==> src/rtl/if_stage_pkg.sv <==
// Shared fetch-stage constants: default widths, reset fetch address and the NOP encoding.
package if_stage_pkg;

    localparam int unsigned IF_ADDR_W_DEF = 32;
    localparam int unsigned IF_DATA_W_DEF = 32;
    localparam logic [31:0] IF_RESET_PC_DEF = 32'h0000_0000;
    localparam logic [31:0] IF_NOP_INST = 32'h0000_0013;
    localparam int unsigned IF_PC_STEP = 4;

endpackage

==> src/rtl/if_stage_if.sv <==
// Fetch-stage bus: ROM fetch port, execute redirect, and the valid/ready hand-off to decode.
interface if_stage_if #(
    parameter int unsigned ADDR_W = 32,
    parameter int unsigned DATA_W = 32
);
    logic [ADDR_W-1:0] if_rom_pc_o;
    logic [DATA_W-1:0] if_rom_inst_i;
    logic              if_jump_en_i;
    logic [ADDR_W-1:0] if_jump_addr_i;
    logic              if_id_valid_o;
    logic              if_id_ready_i;
    logic [ADDR_W-1:0] if_id_pc_o;
    logic [DATA_W-1:0] if_id_inst_o;
    logic              if_misalign_o;

    modport master (
        output if_rom_pc_o,
        input  if_rom_inst_i,
        input  if_jump_en_i,
        input  if_jump_addr_i,
        output if_id_valid_o,
        input  if_id_ready_i,
        output if_id_pc_o,
        output if_id_inst_o,
        output if_misalign_o
    );

    modport slave (
        input  if_rom_pc_o,
        output if_rom_inst_i,
        output if_jump_en_i,
        output if_jump_addr_i,
        input  if_id_valid_o,
        output if_id_ready_i,
        input  if_id_pc_o,
        input  if_id_inst_o,
        input  if_misalign_o
    );
endinterface

==> src/rtl/if_fifo.sv <==
// Two-entry {pc, inst} buffer with the head held in entry 0 so outputs come straight from flops.
// Latency: push visible at head the next cycle when empty. Backpressure: push is dropped when full without a same-cycle pop.
// Clear empties the buffer in one cycle; reset also loads the head with a NOP.
module if_fifo
    import if_stage_pkg::*;
#(
    parameter int unsigned ADDR_W = 32,
    parameter int unsigned DATA_W = 32
) (
    input  logic              clk,
    input  logic              rst,
    input  logic              clear,
    input  logic              push,
    input  logic              pop,
    input  logic [ADDR_W-1:0] push_pc,
    input  logic [DATA_W-1:0] push_inst,
    output logic [ADDR_W-1:0] head_pc,
    output logic [DATA_W-1:0] head_inst,
    output logic              full,
    output logic              empty,
    output logic [1:0]        count
);

    logic [ADDR_W-1:0] pc0, pc1;
    logic [DATA_W-1:0] inst0, inst1;
    logic              pop_q;
    logic              push_q;

    assign full   = (count == 2'd2);
    assign empty  = (count == 2'd0);
    assign pop_q  = pop && !empty;
    assign push_q = push && (!full || pop_q);

    always_ff @(posedge clk) begin
        if (rst) begin
            count <= 2'd0;
            pc0   <= '0;
            inst0 <= DATA_W'(IF_NOP_INST);
            pc1   <= '0;
            inst1 <= DATA_W'(IF_NOP_INST);
        end else if (clear) begin
            count <= 2'd0;
        end else begin
            case ({push_q, pop_q})
                2'b10: begin
                    if (count == 2'd0) begin
                        pc0   <= push_pc;
                        inst0 <= push_inst;
                    end else begin
                        pc1   <= push_pc;
                        inst1 <= push_inst;
                    end
                    count <= count + 2'd1;
                end
                2'b01: begin
                    pc0   <= pc1;
                    inst0 <= inst1;
                    count <= count - 2'd1;
                end
                2'b11: begin
                    // Count unchanged: with one entry the new word becomes head, with two it shifts in behind.
                    if (count == 2'd1) begin
                        pc0   <= push_pc;
                        inst0 <= push_inst;
                    end else begin
                        pc0   <= pc1;
                        inst0 <= inst1;
                        pc1   <= push_pc;
                        inst1 <= push_inst;
                    end
                end
                default: ;
            endcase
        end
    end

    assign head_pc   = pc0;
    assign head_inst = inst0;

endmodule

==> src/rtl/if_stage.sv <==
// Instruction fetch: PC register drives a combinational ROM; fetched words queue in a 2-entry buffer toward decode.
// Latency: fetch-to-valid 1 cycle; redirect-to-valid 2 cycles. Backpressure: PC and buffer hold while full and decode not ready.
// Build option IF_MISALIGN_CHK_EN flags redirects whose target has nonzero low bits.
module if_stage
    import if_stage_pkg::*;
#(
    parameter logic [31:0] RESET_PC = IF_RESET_PC_DEF,
    parameter int unsigned ADDR_W   = IF_ADDR_W_DEF,
    parameter int unsigned DATA_W   = IF_DATA_W_DEF
) (
    input  logic clk,
    input  logic rst,
    if_stage_if.master bus
);

    logic [ADDR_W-1:0] pc;
    logic [ADDR_W-1:0] jump_tgt;
    logic              push;
    logic              pop;
    logic              full;
    logic              empty;
    logic [1:0]        count;

    assign jump_tgt = bus.if_jump_addr_i & ~ADDR_W'(3);
    assign pop      = bus.if_id_valid_o && bus.if_id_ready_i;
    // A redirect kills the word currently on the ROM bus.
    assign push     = !bus.if_jump_en_i && (!full || pop);

    always_ff @(posedge clk) begin
        if (rst) begin
            pc <= ADDR_W'(RESET_PC);
        end else if (bus.if_jump_en_i) begin
            pc <= jump_tgt;
        end else if (push) begin
            pc <= pc + ADDR_W'(IF_PC_STEP);
        end
    end

    if_fifo #(
        .ADDR_W (ADDR_W),
        .DATA_W (DATA_W)
    ) u_fifo (
        .clk       (clk),
        .rst       (rst),
        .clear     (bus.if_jump_en_i),
        .push      (push),
        .pop       (pop),
        .push_pc   (pc),
        .push_inst (bus.if_rom_inst_i),
        .head_pc   (bus.if_id_pc_o),
        .head_inst (bus.if_id_inst_o),
        .full      (full),
        .empty     (empty),
        .count     (count)
    );

    assign bus.if_rom_pc_o   = pc;
    assign bus.if_id_valid_o = !empty;

`ifdef IF_MISALIGN_CHK_EN
    logic misalign;

    always_ff @(posedge clk) begin
        if (rst) begin
            misalign <= 1'b0;
        end else begin
            misalign <= bus.if_jump_en_i && (bus.if_jump_addr_i[1:0] != 2'b00);
        end
    end

    assign bus.if_misalign_o = misalign;
`else
    assign bus.if_misalign_o = 1'b0;
`endif

endmodule
==> src/flat_wrapper.sv <==
// flat-port wrapper written by rule: the top's interface ports become plain ports
module if_stage_flat import if_stage_pkg::*;
#(
    parameter logic [31:0] RESET_PC = IF_RESET_PC_DEF,
    parameter int unsigned ADDR_W   = IF_ADDR_W_DEF,
    parameter int unsigned DATA_W   = IF_DATA_W_DEF
)
  (clk, rst, bus_if_rom_pc_o, bus_if_rom_inst_i, bus_if_jump_en_i, bus_if_jump_addr_i, bus_if_id_valid_o, bus_if_id_ready_i, bus_if_id_pc_o, bus_if_id_inst_o, bus_if_misalign_o);
  if_stage_if #(.ADDR_W(ADDR_W), .DATA_W(DATA_W)) bus_i ();
  input  logic clk;
  input  logic rst;
  output wire logic [$bits(bus_i.if_rom_pc_o)-1:0] bus_if_rom_pc_o;
  input wire logic [$bits(bus_i.if_rom_inst_i)-1:0] bus_if_rom_inst_i;
  input wire logic [$bits(bus_i.if_jump_en_i)-1:0] bus_if_jump_en_i;
  input wire logic [$bits(bus_i.if_jump_addr_i)-1:0] bus_if_jump_addr_i;
  output wire logic [$bits(bus_i.if_id_valid_o)-1:0] bus_if_id_valid_o;
  input wire logic [$bits(bus_i.if_id_ready_i)-1:0] bus_if_id_ready_i;
  output wire logic [$bits(bus_i.if_id_pc_o)-1:0] bus_if_id_pc_o;
  output wire logic [$bits(bus_i.if_id_inst_o)-1:0] bus_if_id_inst_o;
  output wire logic [$bits(bus_i.if_misalign_o)-1:0] bus_if_misalign_o;
  assign bus_if_rom_pc_o = bus_i.if_rom_pc_o;
  assign bus_i.if_rom_inst_i = bus_if_rom_inst_i;
  assign bus_i.if_jump_en_i = bus_if_jump_en_i;
  assign bus_i.if_jump_addr_i = bus_if_jump_addr_i;
  assign bus_if_id_valid_o = bus_i.if_id_valid_o;
  assign bus_i.if_id_ready_i = bus_if_id_ready_i;
  assign bus_if_id_pc_o = bus_i.if_id_pc_o;
  assign bus_if_id_inst_o = bus_i.if_id_inst_o;
  assign bus_if_misalign_o = bus_i.if_misalign_o;
  if_stage #(.RESET_PC(RESET_PC), .ADDR_W(ADDR_W), .DATA_W(DATA_W)) u_core (.clk(clk), .rst(rst), .bus(bus_i));
endmodule
==> config.mk <==
export PLATFORM = asap7
export DESIGN_NAME = if_stage_flat
export DESIGN_NICKNAME = d
export VERILOG_FILES = /design/src/rtl/if_stage_pkg.sv /design/src/rtl/if_stage_if.sv /design/src/rtl/if_fifo.sv /design/src/rtl/if_stage.sv /design/src/flat_wrapper.sv
export SDC_FILE = /design/constraint.sdc
export NUM_CORES = 1
export LEC_CHECK = 0
export BUFFER_PORTS_ARGS = -buffer_cell BUFx2_ASAP7_75t_R
export CAP_MARGIN = 25
export CORE_AREA = 1.5 1.5 16.2 16.4
export CORNER = WC
export DETAILED_ROUTE_END_ITERATION = 6
export DIE_AREA = 0 0 17.7 17.9
export GPL_ROUTABILITY_DRIVEN = 0
export PLACE_DENSITY_LB_ADDON = 0.1
export REMOVE_ABC_BUFFERS = 1
export SYNTH_ARGS = -nofsm -noshare
export SYNTH_HDL_FRONTEND = slang
export SYNTH_SLANG_ARGS = --single-unit
==> constraint.sdc <==
# times in ps, capacitances in fF
create_clock -name clk -period 530 [get_ports clk]
set_input_delay 0 -clock clk [delete_from_list [all_inputs] [get_ports clk]]
set_output_delay 0 -clock clk [all_outputs]
set_load 5 [all_outputs]
After elaboration in Yosys (flattened, before gate mapping)
Index checks and enable logic that the tools add are counted.
{"block": "totals", "regBits": 162, "in_bits": 68, "out_inout_bits": 98, "wordCells": 51}
{"block": "op_classes", "add_sub_neg": 3, "eq_ne": 8, "mux": 15, "bitwise_logic": 1, "n_reduce_logical": 17}
{"op": "32-bit two-way mux", "n": 10}
{"op": "32-bit case mux with 3 select lines", "n": 2}
{"op": "32-bit case mux with 2 select lines", "n": 2}
{"op": "32-bit by 3-bit adder with 32-bit output (second input constant)", "n": 1}
{"op": "2-bit equality test (second input constant)", "n": 3}
{"op": "2-bit nonzero test", "n": 3}
{"op": "2-bit by 1-bit equality test with 1-bit output (second input constant)", "n": 2}
{"op": "1-bit logical AND", "n": 4}
{"op": "2-bit != test (second input constant)", "n": 2}
{"op": "2-bit case mux with 2 select lines", "n": 1}
{"op": "4-bit AND reduction", "n": 1}
{"op": "1-bit zero test", "n": 3}
{"op": "3-bit AND reduction", "n": 1}
{"op": "3-bit nonzero test", "n": 1}
{"op": "2-bit by 1-bit adder with 2-bit output (second input constant)", "n": 1}
{"op": "2-bit zero test", "n": 1}
{"op": "1-bit logical OR", "n": 2}
{"op": "2-bit by 1-bit != test with 1-bit output (second input constant)", "n": 1}
{"op": "2-bit OR reduction", "n": 1}
{"op": "2-bit by 1-bit subtractor with 2-bit output (second input constant)", "n": 1}
{"op": "1-bit inverter", "n": 1}

Logic depth before layout (Yosys ltp)
Gate-level depths: netlist (run 1).
{"block": "logic_depth", "ltp_word": 9, "mapped_depth": 8, "mapped_depth_nobuf": 5}

By module
From an unflattened synthesis (run 1), not the netlist that was laid out.
{"block": "unflattened", "cells_unflattened": 1009, "area_unflattened_um2": 133.669}
{"module": "if_fifo", "instances": 1, "cells_per_inst": 747, "area_per_inst_um2": 103.387}
{"module": "if_stage", "instances": 1, "cells_per_inst": 262, "area_per_inst_um2": 30.283}

Worst setup path before layout (run 1)
OpenSTA, ideal clock, no wires.
{"block": "synth_timing", "kind": "register to register", "start": "register u_core.pc[7], in the netlist u_core.bus.if_rom_pc_o[7]", "end": "register u_core.pc[23], in the netlist u_core.bus.if_rom_pc_o[23]", "arrival_ps": 440.7, "slack_ps": 62.0, "path_stages_with_launch": 8, "path_buffers": 2, "period_less_slack_ps": 468.0, "cell_sequence": "DFFHQNx1 > OR4x1 > OR4x1 > BUFx3 > OR4x1 > NAND2x1 > AO32x1 > BUFx3"}
{"block": "synth_via", "elab_chain_len": 3}
{"element": "start: declaration", "line": "if_stage.sv:16", "source": "logic [ADDR_W-1:0] pc;"}
{"element": "start signal: assignment", "line": "if_stage.sv:31", "source": "pc <= ADDR_W'(RESET_PC);"}
{"element": "start signal: assignment", "line": "if_stage.sv:33", "source": "pc <= jump_tgt;"}
{"element": "start signal: assignment", "line": "if_stage.sv:35", "source": "pc <= pc + ADDR_W'(IF_PC_STEP);"}
{"element": "32-bit by 3-bit adder with 32-bit output", "line": "if_stage.sv:35"}
{"element": "32-bit two-way mux", "line": "if_stage.sv:34", "source": "end else if (push) begin"}
{"element": "32-bit two-way mux", "line": "if_stage.sv:32", "source": "end else if (bus.if_jump_en_i) begin"}
Every way passes these cells. The select of a mux whose other input is x is not followed.
A chain may end at the register's enable or synchronous reset.

Worst setup path after layout (run 1)
{"block": "layout_timing", "start": "register u_core.pc[6], in the netlist u_core.bus.if_rom_pc_o[6]", "end": "register u_core.pc[24], in the netlist u_core.bus.if_rom_pc_o[24]"}
Same word-level chain as after synthesis.

==> results list, run 1 <==
- Status: finished, final reports clean
* Worst-case clock buffer depth: 2
- After detailed routing, the number of remaining DRC violations is 0.
- Depth of the CTS H-tree: 4
- After technology mapping, the gate count stands at 905.
- Fraction of power spent switching nets: 27.89%
- For this block, the routed nets add up to 2812 um of wire.
* DRT antenna net count: 0
- The final count of hold timing violations is 0.
- Cell type contributing the most total cell area after synthesis: DFFHQNx1_ASAP7_75t_R
- Drt pass-1 iters: 4
- Core region area: 214.2 sq um
- Crit path top cell by count: OR4x1_ASAP7_75t_R
- Per report_power, the sequential group accounts for 42.4% of the total.
- Post-layout min period: 519.4 ps
* Post-route cell area: 146.5 sq um
- TritonCTS built the clock tree.
- First-pass GRT wire length: 4384 um
- At the later pin of the worst-skew pair, clock insertion delay measures 125 ps.
- Combinational share of power: 20.5%
- Overall power consumption after layout is estimated at 0.0007370 W.
- Buffers placed on the I/O ports in this run total 158.
- Cell Area, Synth: 116.2 sq um
* Total negative slack: 0 ps
- After legalization and detailed placement, the total HPWL measured 1780 um.
- Sinks on the clock net: 156
- Via density: 7.030
* Number of global-route vias before repair: 8912
- Critical path endpoint category: flop
- The detailed router finished its first iteration with 297 violations.
- Die extent in x: 17.70 um
- Final instance count without filler cells: 1334
* Count of pins on the block boundary: 166
- Delay of the slowest critical-path stage: 128 ps
- The min-delay analysis places its worst path in the category input port to flop.
- # Max-Cap Violations: 0
- Count of inserted antenna diode cells: 0
- The total count of max-transition violations in the final report is 0.
- The worst pin sits at a relative slew slack of 19.92%.
- Post-route clock period utilization: 98.00%
- From synthesis to final layout, the design area changed by 26.11%.
- # rows: 54
- Summed over all nets, the switching power comes to 0.0002055 W.
- Final clock skew: 9.201 ps
* Setup WS post-layout: 10.58 ps
- Proportion of register bits with asynchronous set or reset after synthesis: 0%
* GRT Resource Usage Total: 10.37%
- Post-detailed-route wirelength per cell: 2.108 um
* Clock network fraction of total power: 37.1%
- In the post-synthesis netlist, the biggest area contributors are DFFHQNx1_ASAP7_75t_R (39%), BUFx2_ASAP7_75t_R (9.7%), OA211x2_ASAP7_75t_R (9.5%), NAND2x1_ASAP7_75t_R (6.1%), AOI221x1_ASAP7_75t_R (5.3%).
- The critical path is of the flop to flop type.
- In this run, synthesis produced a sequential element count of 156.
* Highest clock rate: 1925 MHz
* Most used standard cell by instance count after synthesis: DFFHQNx1_ASAP7_75t_R
- For this run, the number of Yosys warnings is 1.
* Number of vias in the routed layout: 9378
- Clock transition at the register clock pins on the worst setup and hold paths after CTS: 27 ps
- The number of buffers and inverters on the critical path is 0.
- The placed instances occupy a cell area of 121.7 sq um.
- The post-route netlist has 51.47% of its cells at a drive strength greater than 1.
- Global routing finished with a remaining overflow of 0.
- At the pin with the least slew margin, the transition time is 256.3 ps.
- Synthesis instantiated 27 different standard cells from the library.
* Post-CTS setup buffer count: 0
- Data arrival time at the worst-slack endpoint: 618 ps
- The critical path goes through OR4x1, OR4x1, NOR2x1, XNOR2x1, AO32x1.
* Die footprint: 316.8 sq um
- Power spread over the standard cell area amounts to 5030 nW/um^2.
- From bottom edge to top edge, the die measures 17.90 um.
- Setup repair after global routing left no endpoint under its margin.
* Required time of the critical path: 629 ps
- For this configuration, the core starts out at a cell density of 54.25%.
* Post-Synthesis Mean Instance Area: 0.1284 sq um
- Sequential cell area fraction in the yosys report: 39.16%
- The net count of the finished layout is 1282.
* TritonCTS buffer count: 17
* Final setup vio count: 0
* Worst supply voltage drop on vdd: 1.937 mV
- Cell at the root of the clock tree: BUFx4_ASAP7_75t_R
- Of all nets on the critical path, the largest fanout is 16.
- Timing analysis after detailed placement gives a worst setup slack of 24.00 ps.
- Synth top cells by count: DFFHQNx1_ASAP7_75t_R (156), BUFx2_ASAP7_75t_R (154), INVx1_ASAP7_75t_R (101)
* Kind of cell adding the most delay to the critical path: simple AND/OR/NAND/NOR gates
- Cell Int Power: 0.0005297 W
* Leakage power: 1772 nW
- Cell total after placement: 1042
- Entering global routing, the biggest net connects 66 pins.
- Top-area cell type share of the netlist area: 39.16%
* Dominant register cell in the synthesized netlist: DFFHQNx1_ASAP7_75t_R
* Master of the slowest instance on the critical path: OR4x1_ASAP7_75t_R
- The worst setup path is launched from a flop.
==> area by class of cell <==
| class | count | area, sq um |
|---|---|---|
| Clock buffer | 22 | 4.913 |
| Multi-Input combinational cell | 489 | 54.62 |
| Tie cell | 5 | 0.2187 |
| Tap cell | 108 | 3.149 |
| Timing Repair Buffer | 444 | 32.82 |
| Sequential cell | 156 | 45.49 |
| Clock inverter | 9 | 0.8456 |
| Fill cell | 1092 | 67.65 |
| Inverter | 101 | 4.447 |
==> cells in the final DEF (no fill, tap or decap), types with 3 or more instances in the layout <==
master	n
BUFx2_ASAP7_75t_R	434
DFFHQNx1_ASAP7_75t_R	156
INVx1_ASAP7_75t_R	100
OA211x2_ASAP7_75t_R	95
NAND2x1_ASAP7_75t_R	81
AO21x1_ASAP7_75t_R	62
OR2x2_ASAP7_75t_R	39
AOI21x1_ASAP7_75t_R	33
AOI221x1_ASAP7_75t_R	30
AOI211x1_ASAP7_75t_R	30
AND3x1_ASAP7_75t_R	23
AO32x1_ASAP7_75t_R	20
OR3x1_ASAP7_75t_R	18
BUFx10_ASAP7_75t_R	16
AND2x2_ASAP7_75t_R	11
OR4x1_ASAP7_75t_R	11
OAI21x1_ASAP7_75t_R	9
INVx3_ASAP7_75t_R	5
NOR2x1_ASAP7_75t_R	5
OA21x2_ASAP7_75t_R	5
TIELOx1_ASAP7_75t_R	5
OR5x1_ASAP7_75t_R	4
XNOR2x1_ASAP7_75t_R	4
BUFx5_ASAP7_75t_R	4
XNOR2x2_ASAP7_75t_R	3
INVx6_ASAP7_75t_R	3
BUFx24_ASAP7_75t_R	3
BUFx6f_ASAP7_75t_R	3
==> power groups by stage <==
stage / sequential [W] / clock (W) / combinational, W
floorplan: 0.000320 / 0 / 0.0000940
global placement: 0.000320 / 0 / 0.000122
detailed placement: 0.000321 / 0 / 0.000123
CTS: 0.000312 / 0.000275 / 0.000146
global route: 0.000313 / 0.000284 / 0.000158
finish: 0.000312 / 0.000274 / 0.000151
==> through the flow <==
step,hold WS (ps),utilization (%)
after global routing,0.5787,68.41
after floorplan,-8.678,-
after global placement,39.27,56.84
after detailed placement,39.69,56.84
after CTS,-65.62,66.84
final,5.810,68.41
==> path summary, 6_finish.rpt <==
check | to | slack [ps] | start | depth (start not counted)
max | u_core.bus.if_rom_pc_o[24] | 11 | u_core.bus.if_rom_pc_o[6] | 5
min | u_core.bus.if_rom_pc_o[9] | 6 | bus_if_jump_addr_i[9] | 6
max reg2reg | u_core.bus.if_rom_pc_o[24] | 11 | u_core.bus.if_rom_pc_o[6] | 5
min reg2reg | u_core.u_fifo.head_pc[7] | 85 | u_core.u_fifo.head_pc[7] | 1
==> worst min-delay path, stage by stage <==
cell and delay, ps:
BUFx2_ASAP7_75t_R 23, BUFx2_ASAP7_75t_R 26, BUFx2_ASAP7_75t_R 27, AND3x1_ASAP7_75t_R 22, BUFx2_ASAP7_75t_R 26, AO21x1_ASAP7_75t_R 26
==> routing by layer <==
metal  up-vias  wire length (um)  GRT usage (%)
M1        3666                 -              -
M2        5033              1074          23.00
M3         582              1410          21.97
M4          97               230          2.318
M5           0                96          2.858
M6           0                 0              0
M7           -                 0              0
==> state kept, by name, indices dropped and copies added (netlist names) <==
| signal | flops |
|---|---|
| u_core.u_fifo.inst1 | 32 |
| u_core.u_fifo.pc1 | 30 |
| u_core.u_fifo.count | 2 |
| u_core.bus.if_rom_pc_o | 30 |
| u_core.u_fifo.head_inst | 32 |
| u_core.u_fifo.head_pc | 30 |
==> timing repair <==
item / 4_1_cts / 5_1_grt
hold buffers: 215 / 46
endpoints found under the hold margin: 106 / 34
gates resized for setup: 0 / 0
==> kinds of logic (layout without fill, tap and decap cells) <==
family	count (synthesis)	after routing	share of synthesized area, %
AO/OA/AOI/OAI	286	286	30.81
XOR/XNOR	7	7	1.017
buffers and inverters	259	576	13.82
flip-flops	156	156	39.16
other	1	5	0.03765
AND/OR/NAND/NOR	196	196	15.16
Note: power is estimated with default switching activity, not from simulation.
==> run 2, diff against run 1 <==
--- a/config.mk
+++ b/config.mk
@@ -12,7 +12,7 @@
 export DETAILED_ROUTE_END_ITERATION = 6
 export DIE_AREA = 0 0 17.7 17.9
 export GPL_ROUTABILITY_DRIVEN = 0
-export PLACE_DENSITY_LB_ADDON = 0.1
+export PLACE_DENSITY = 0.87
 export REMOVE_ABC_BUFFERS = 1
 export SYNTH_ARGS = -nofsm -noshare
 export SYNTH_HDL_FRONTEND = slang
==> run 2 against run 1 <==
  * Via count is 1.7% higher
  * Die area unchanged
  * Sequential cell count unchanged
  * First-iteration DRC count shrank 45%
  * Combinational power about the same
  * Routed wire length grew 3.4%
  * Sequential power about the same
  * Critical path type unchanged
==> results list, run 2 (synthesized netlist as in run 1, its figures left out) <==
- The total count of max-transition violations in the final report is 0 (unchanged).
- Slack of the worst reg-to-reg path: 17 ps (+6 ps)
* Aggregate global routing overflow: 0 (unchanged)
- P_sw: 0.0002121 W (+3.2%)
- The startpoint identified for the worst register-to-register timing path is u_core.u_fifo.count[0].
- # rows: 54 (unchanged)
* Delay of the slowest critical-path stage: 105 ps (-23 ps)
- For hold timing, the worst endpoint is u_core.bus.if_rom_pc_o[30].
- The number of violations reported at the end of detailed-routing iteration 0 came to 162 (-45%).
* Crit path top cell by count: BUFx2_ASAP7_75t_R
- Initial cell density of the core: 54.25% (unchanged)
- Ordered cell list for the critical path: INVx1, AO21x2, NAND2x1, BUFx10, AOI21x1, BUFx2, AOI221x1, BUFx2
* Actual slew at the worst max-slew pin: 255.5 ps (-0.7656 ps)
- The number of filler cells placed in the layout is 889 (-19%).
- The smallest setup slack after layout is 17.00 ps (+6.416 ps).
- The largest individual stage delay along the critical path comes from the cell DFFHQNx1_ASAP7_75t_R.
- Grouping stages by cell kind, the critical path spends the most delay in buffers and inverters.
- The maximum achievable frequency was 1949 MHz (+1.3%).
- Final setup vio count: 0 (unchanged)
- Type of the tightest min-delay check: input port to flop
- Fraction of power spent switching nets: 28.84% (+0.96 points)
- The detailed-router iteration count before antenna repair was 6 (+2).
- The net count of the finished layout came to 1281 (-0.078%).
- The total length of routed wires came to 2909 um (+3.4%).
- Share of final-layout standard cells stronger than drive strength 1: 51.47% (unchanged)
- Combinational share of power: 20.7% (+0.2 points)
* Status: finished, final reports clean
* Total of buffers placed on input and output ports: 158 (unchanged)
- RSZ-0062 raised after global routing: no
- Max-slew headroom: 20.16% (+0.24 points)
- The arrival time reported for the critical path endpoint came to 615 ps (-3 ps).
* Clock transition at the register clock pins on the worst setup and hold paths after CTS: 25 ps (-2 ps)
- Commonest cells after routing, fill and taps aside: BUFx2_ASAP7_75t_R (434), DFFHQNx1_ASAP7_75t_R (156), INVx1_ASAP7_75t_R (100), OA211x2_ASAP7_75t_R (95), NAND2x1_ASAP7_75t_R (81)
- Remaining DRCs: 0 (unchanged)
- The total of max-cap violations is 0 (unchanged).
- The average via count per standard cell came to 7.149 (+1.7%).
- The placed wire-length estimate after detailed placement is 1727 um (-3.0%).
- Clock network fraction of total power: 36.8% (-0.3 points)
* Required time of the critical path: 632 ps (+4 ps)
- The critical path is of the flop to flop type.
* Core region area: 214.2 sq um (unchanged)
* Maximum number of pins on one net before global-route repair: 80 (+21%)
- The number of clock sinks was 156 (unchanged).
- The latest clock arrival within the worst-skew pair was 126 ps (+2 ps).
* Depth of the CTS H-tree: 4 (unchanged)
- GRT Resource Usage Total: 10.71% (+0.34 points)
- DRT antenna net count: 0 (unchanged)
- TritonCTS built the clock tree.
* Kind of start point of the critical path: flop
- The die outline width is 17.70 um (unchanged).
- The number of buffers created by CTS is 17 (unchanged).
- The library cell used most frequently in the layout, excluding fill and tap cells, is BUFx2_ASAP7_75t_R.
- Die footprint: 316.8 sq um (unchanged)
* Layout overhead on the synthesized area: 26.43%
- The number of global-route vias before repair came to 8673 (-2.7%).
* Power per Cell Area: 5006 nW/um^2 (-0.48%)
- The end-of-flow core utilization is 68.59% (+0.18 points).
- The worst-case clock buffer depth is 2 (unchanged).
- Post-layout min period: 513.0 ps (-6.416 ps)
- The worst register-to-register path ends at u_core.u_fifo.head_inst[23].
- The number of cell instances on the worst register-to-register path was 8 (+3).
* Buffer and inverter count on the worst path: 4 (+4)
- The I/O pin count came to 166 (unchanged).
* First-pass GRT wire length: 4495 um (+2.5%)
- Worst supply voltage drop on vdd: 2.293 mV (+18%)
- The worst setup path is captured at a flop.
- Total count of hold-check failures in the final report: 0 (unchanged)
- The part of the power in registers came to 42.5% (about the same).
- Start point of the worst hold path: bus_if_jump_addr_i[30]
- Post-detailed-route wirelength per cell: 2.181 um (+3.4%)
* Number of vias in the routed layout: 9537 (+1.7%)
- Die extent in y: 17.90 um (unchanged)
- Clock tree synthesis selected as its root buffer the cell BUFx4_ASAP7_75t_R.
- Post-route clock period utilization: 96.79% (-1.2 points)
- The total internal power came to 0.0005215 W (-1.6%).
- The worst hold path stage count came to 5 (-1).
* Final clock skew: 10.43 ps (+1.224 ps)
- The static power due to leakage came to 1773 nW (about the same).
- The worst-path maximum fanout came to 79 (+63).
- Pre-CTS setup slack: 50.55 ps (+26.55 ps)
- The diode insertion count for antenna repair was 0 (unchanged).
==> run 2: worst max path at each step <==
stage                                         start                          end  slack [ps]  cells past startpoint
after global placement    u_core.bus.if_rom_pc_o[6]   u_core.bus.if_rom_pc_o[30]          53                      5
after global routing         u_core.u_fifo.count[0]  u_core.u_fifo.head_inst[23]           3                      8
after CTS                    u_core.u_fifo.count[0]  u_core.u_fifo.head_inst[30]          18                      8
final                        u_core.u_fifo.count[0]  u_core.u_fifo.head_inst[23]          17                      8
after detailed placement  u_core.bus.if_rom_pc_o[6]   u_core.bus.if_rom_pc_o[30]          51                      5
after floorplan              u_core.u_fifo.count[0]    u_core.u_fifo.head_pc[10]        -414                      3
==> run 2: timing repair <==
item / 4_1_cts / 5_1_grt
setup buffers: 0 / 0
resized for setup: 0 / 2
hold endpoints to repair: 111 / 29
setup endpoints to repair: 0 / 29
hold buffers: 217 / 39
==> run 2: power groups by stage <==
| stage | registers (W) | clock network, W | logic [W] |
|---|---|---|---|
| 5_1_grt | 0.000313 | 0.000281 | 0.000159 |
| 6_report | 0.000313 | 0.000270 | 0.000152 |
| 3_3_place_gp | 0.000320 | 0 | 0.000121 |
| 2_1_floorplan | 0.000320 | 0 | 0.0000940 |
| 4_1_cts | 0.000312 | 0.000271 | 0.000146 |
| 3_5_place_dp | 0.000321 | 0 | 0.000122 |
==> run 2: through the flow <==
stage                     setup TNS, ps  instances  hold WS [ps]  instance area, sq um  power [W]
after global placement                0       1045         39.78                 121.9  0.0004418
after floorplan                  -49278        751        -8.678                 104.7  0.0004139
final                                 0       1334         3.092                 146.9  0.0007353
after CTS                             0       1295        -66.21                 144.0  0.0007291
after detailed placement              0       1046         40.51                 122.0  0.0004432
after global routing                  0       1334        0.6812                 146.9  0.0007531
==> run 2: worst register-to-register path, stage delays in order (launching register included) <==
cell	delay [ps]
DFFHQNx1_ASAP7_75t_R	105
INVx1_ASAP7_75t_R	34
AO21x2_ASAP7_75t_R	77
NAND2x1_ASAP7_75t_R	41
BUFx10_ASAP7_75t_R	66
AOI21x1_ASAP7_75t_R	65
BUFx2_ASAP7_75t_R	39
AOI221x1_ASAP7_75t_R	24
BUFx2_ASAP7_75t_R	39
==> run 2: final cells by class <==
class	instances	area (sq um)	share of cell area (%)
clock buffer	21	4.564	3.107
clock inverter	11	1.545	1.052
inverter	101	4.447	3.028
multi-input combinational	489	54.62	37.18
sequential	156	45.49	30.97
tap	108	3.149	2.144
tie	5	0.2187	0.1489
timing repair buffer	443	32.85	22.36
==> run 2: routing by layer <==
metal  wire length (um)  track usage, %  vias to the layer above
M1                    -               -                     3663
M7                    0               0                        -
M5                   70           1.922                        0
M2                  991           23.41                     5078
M6                    0               0                        0
M3                 1499           22.66                      711
M4                  347           3.847                       85
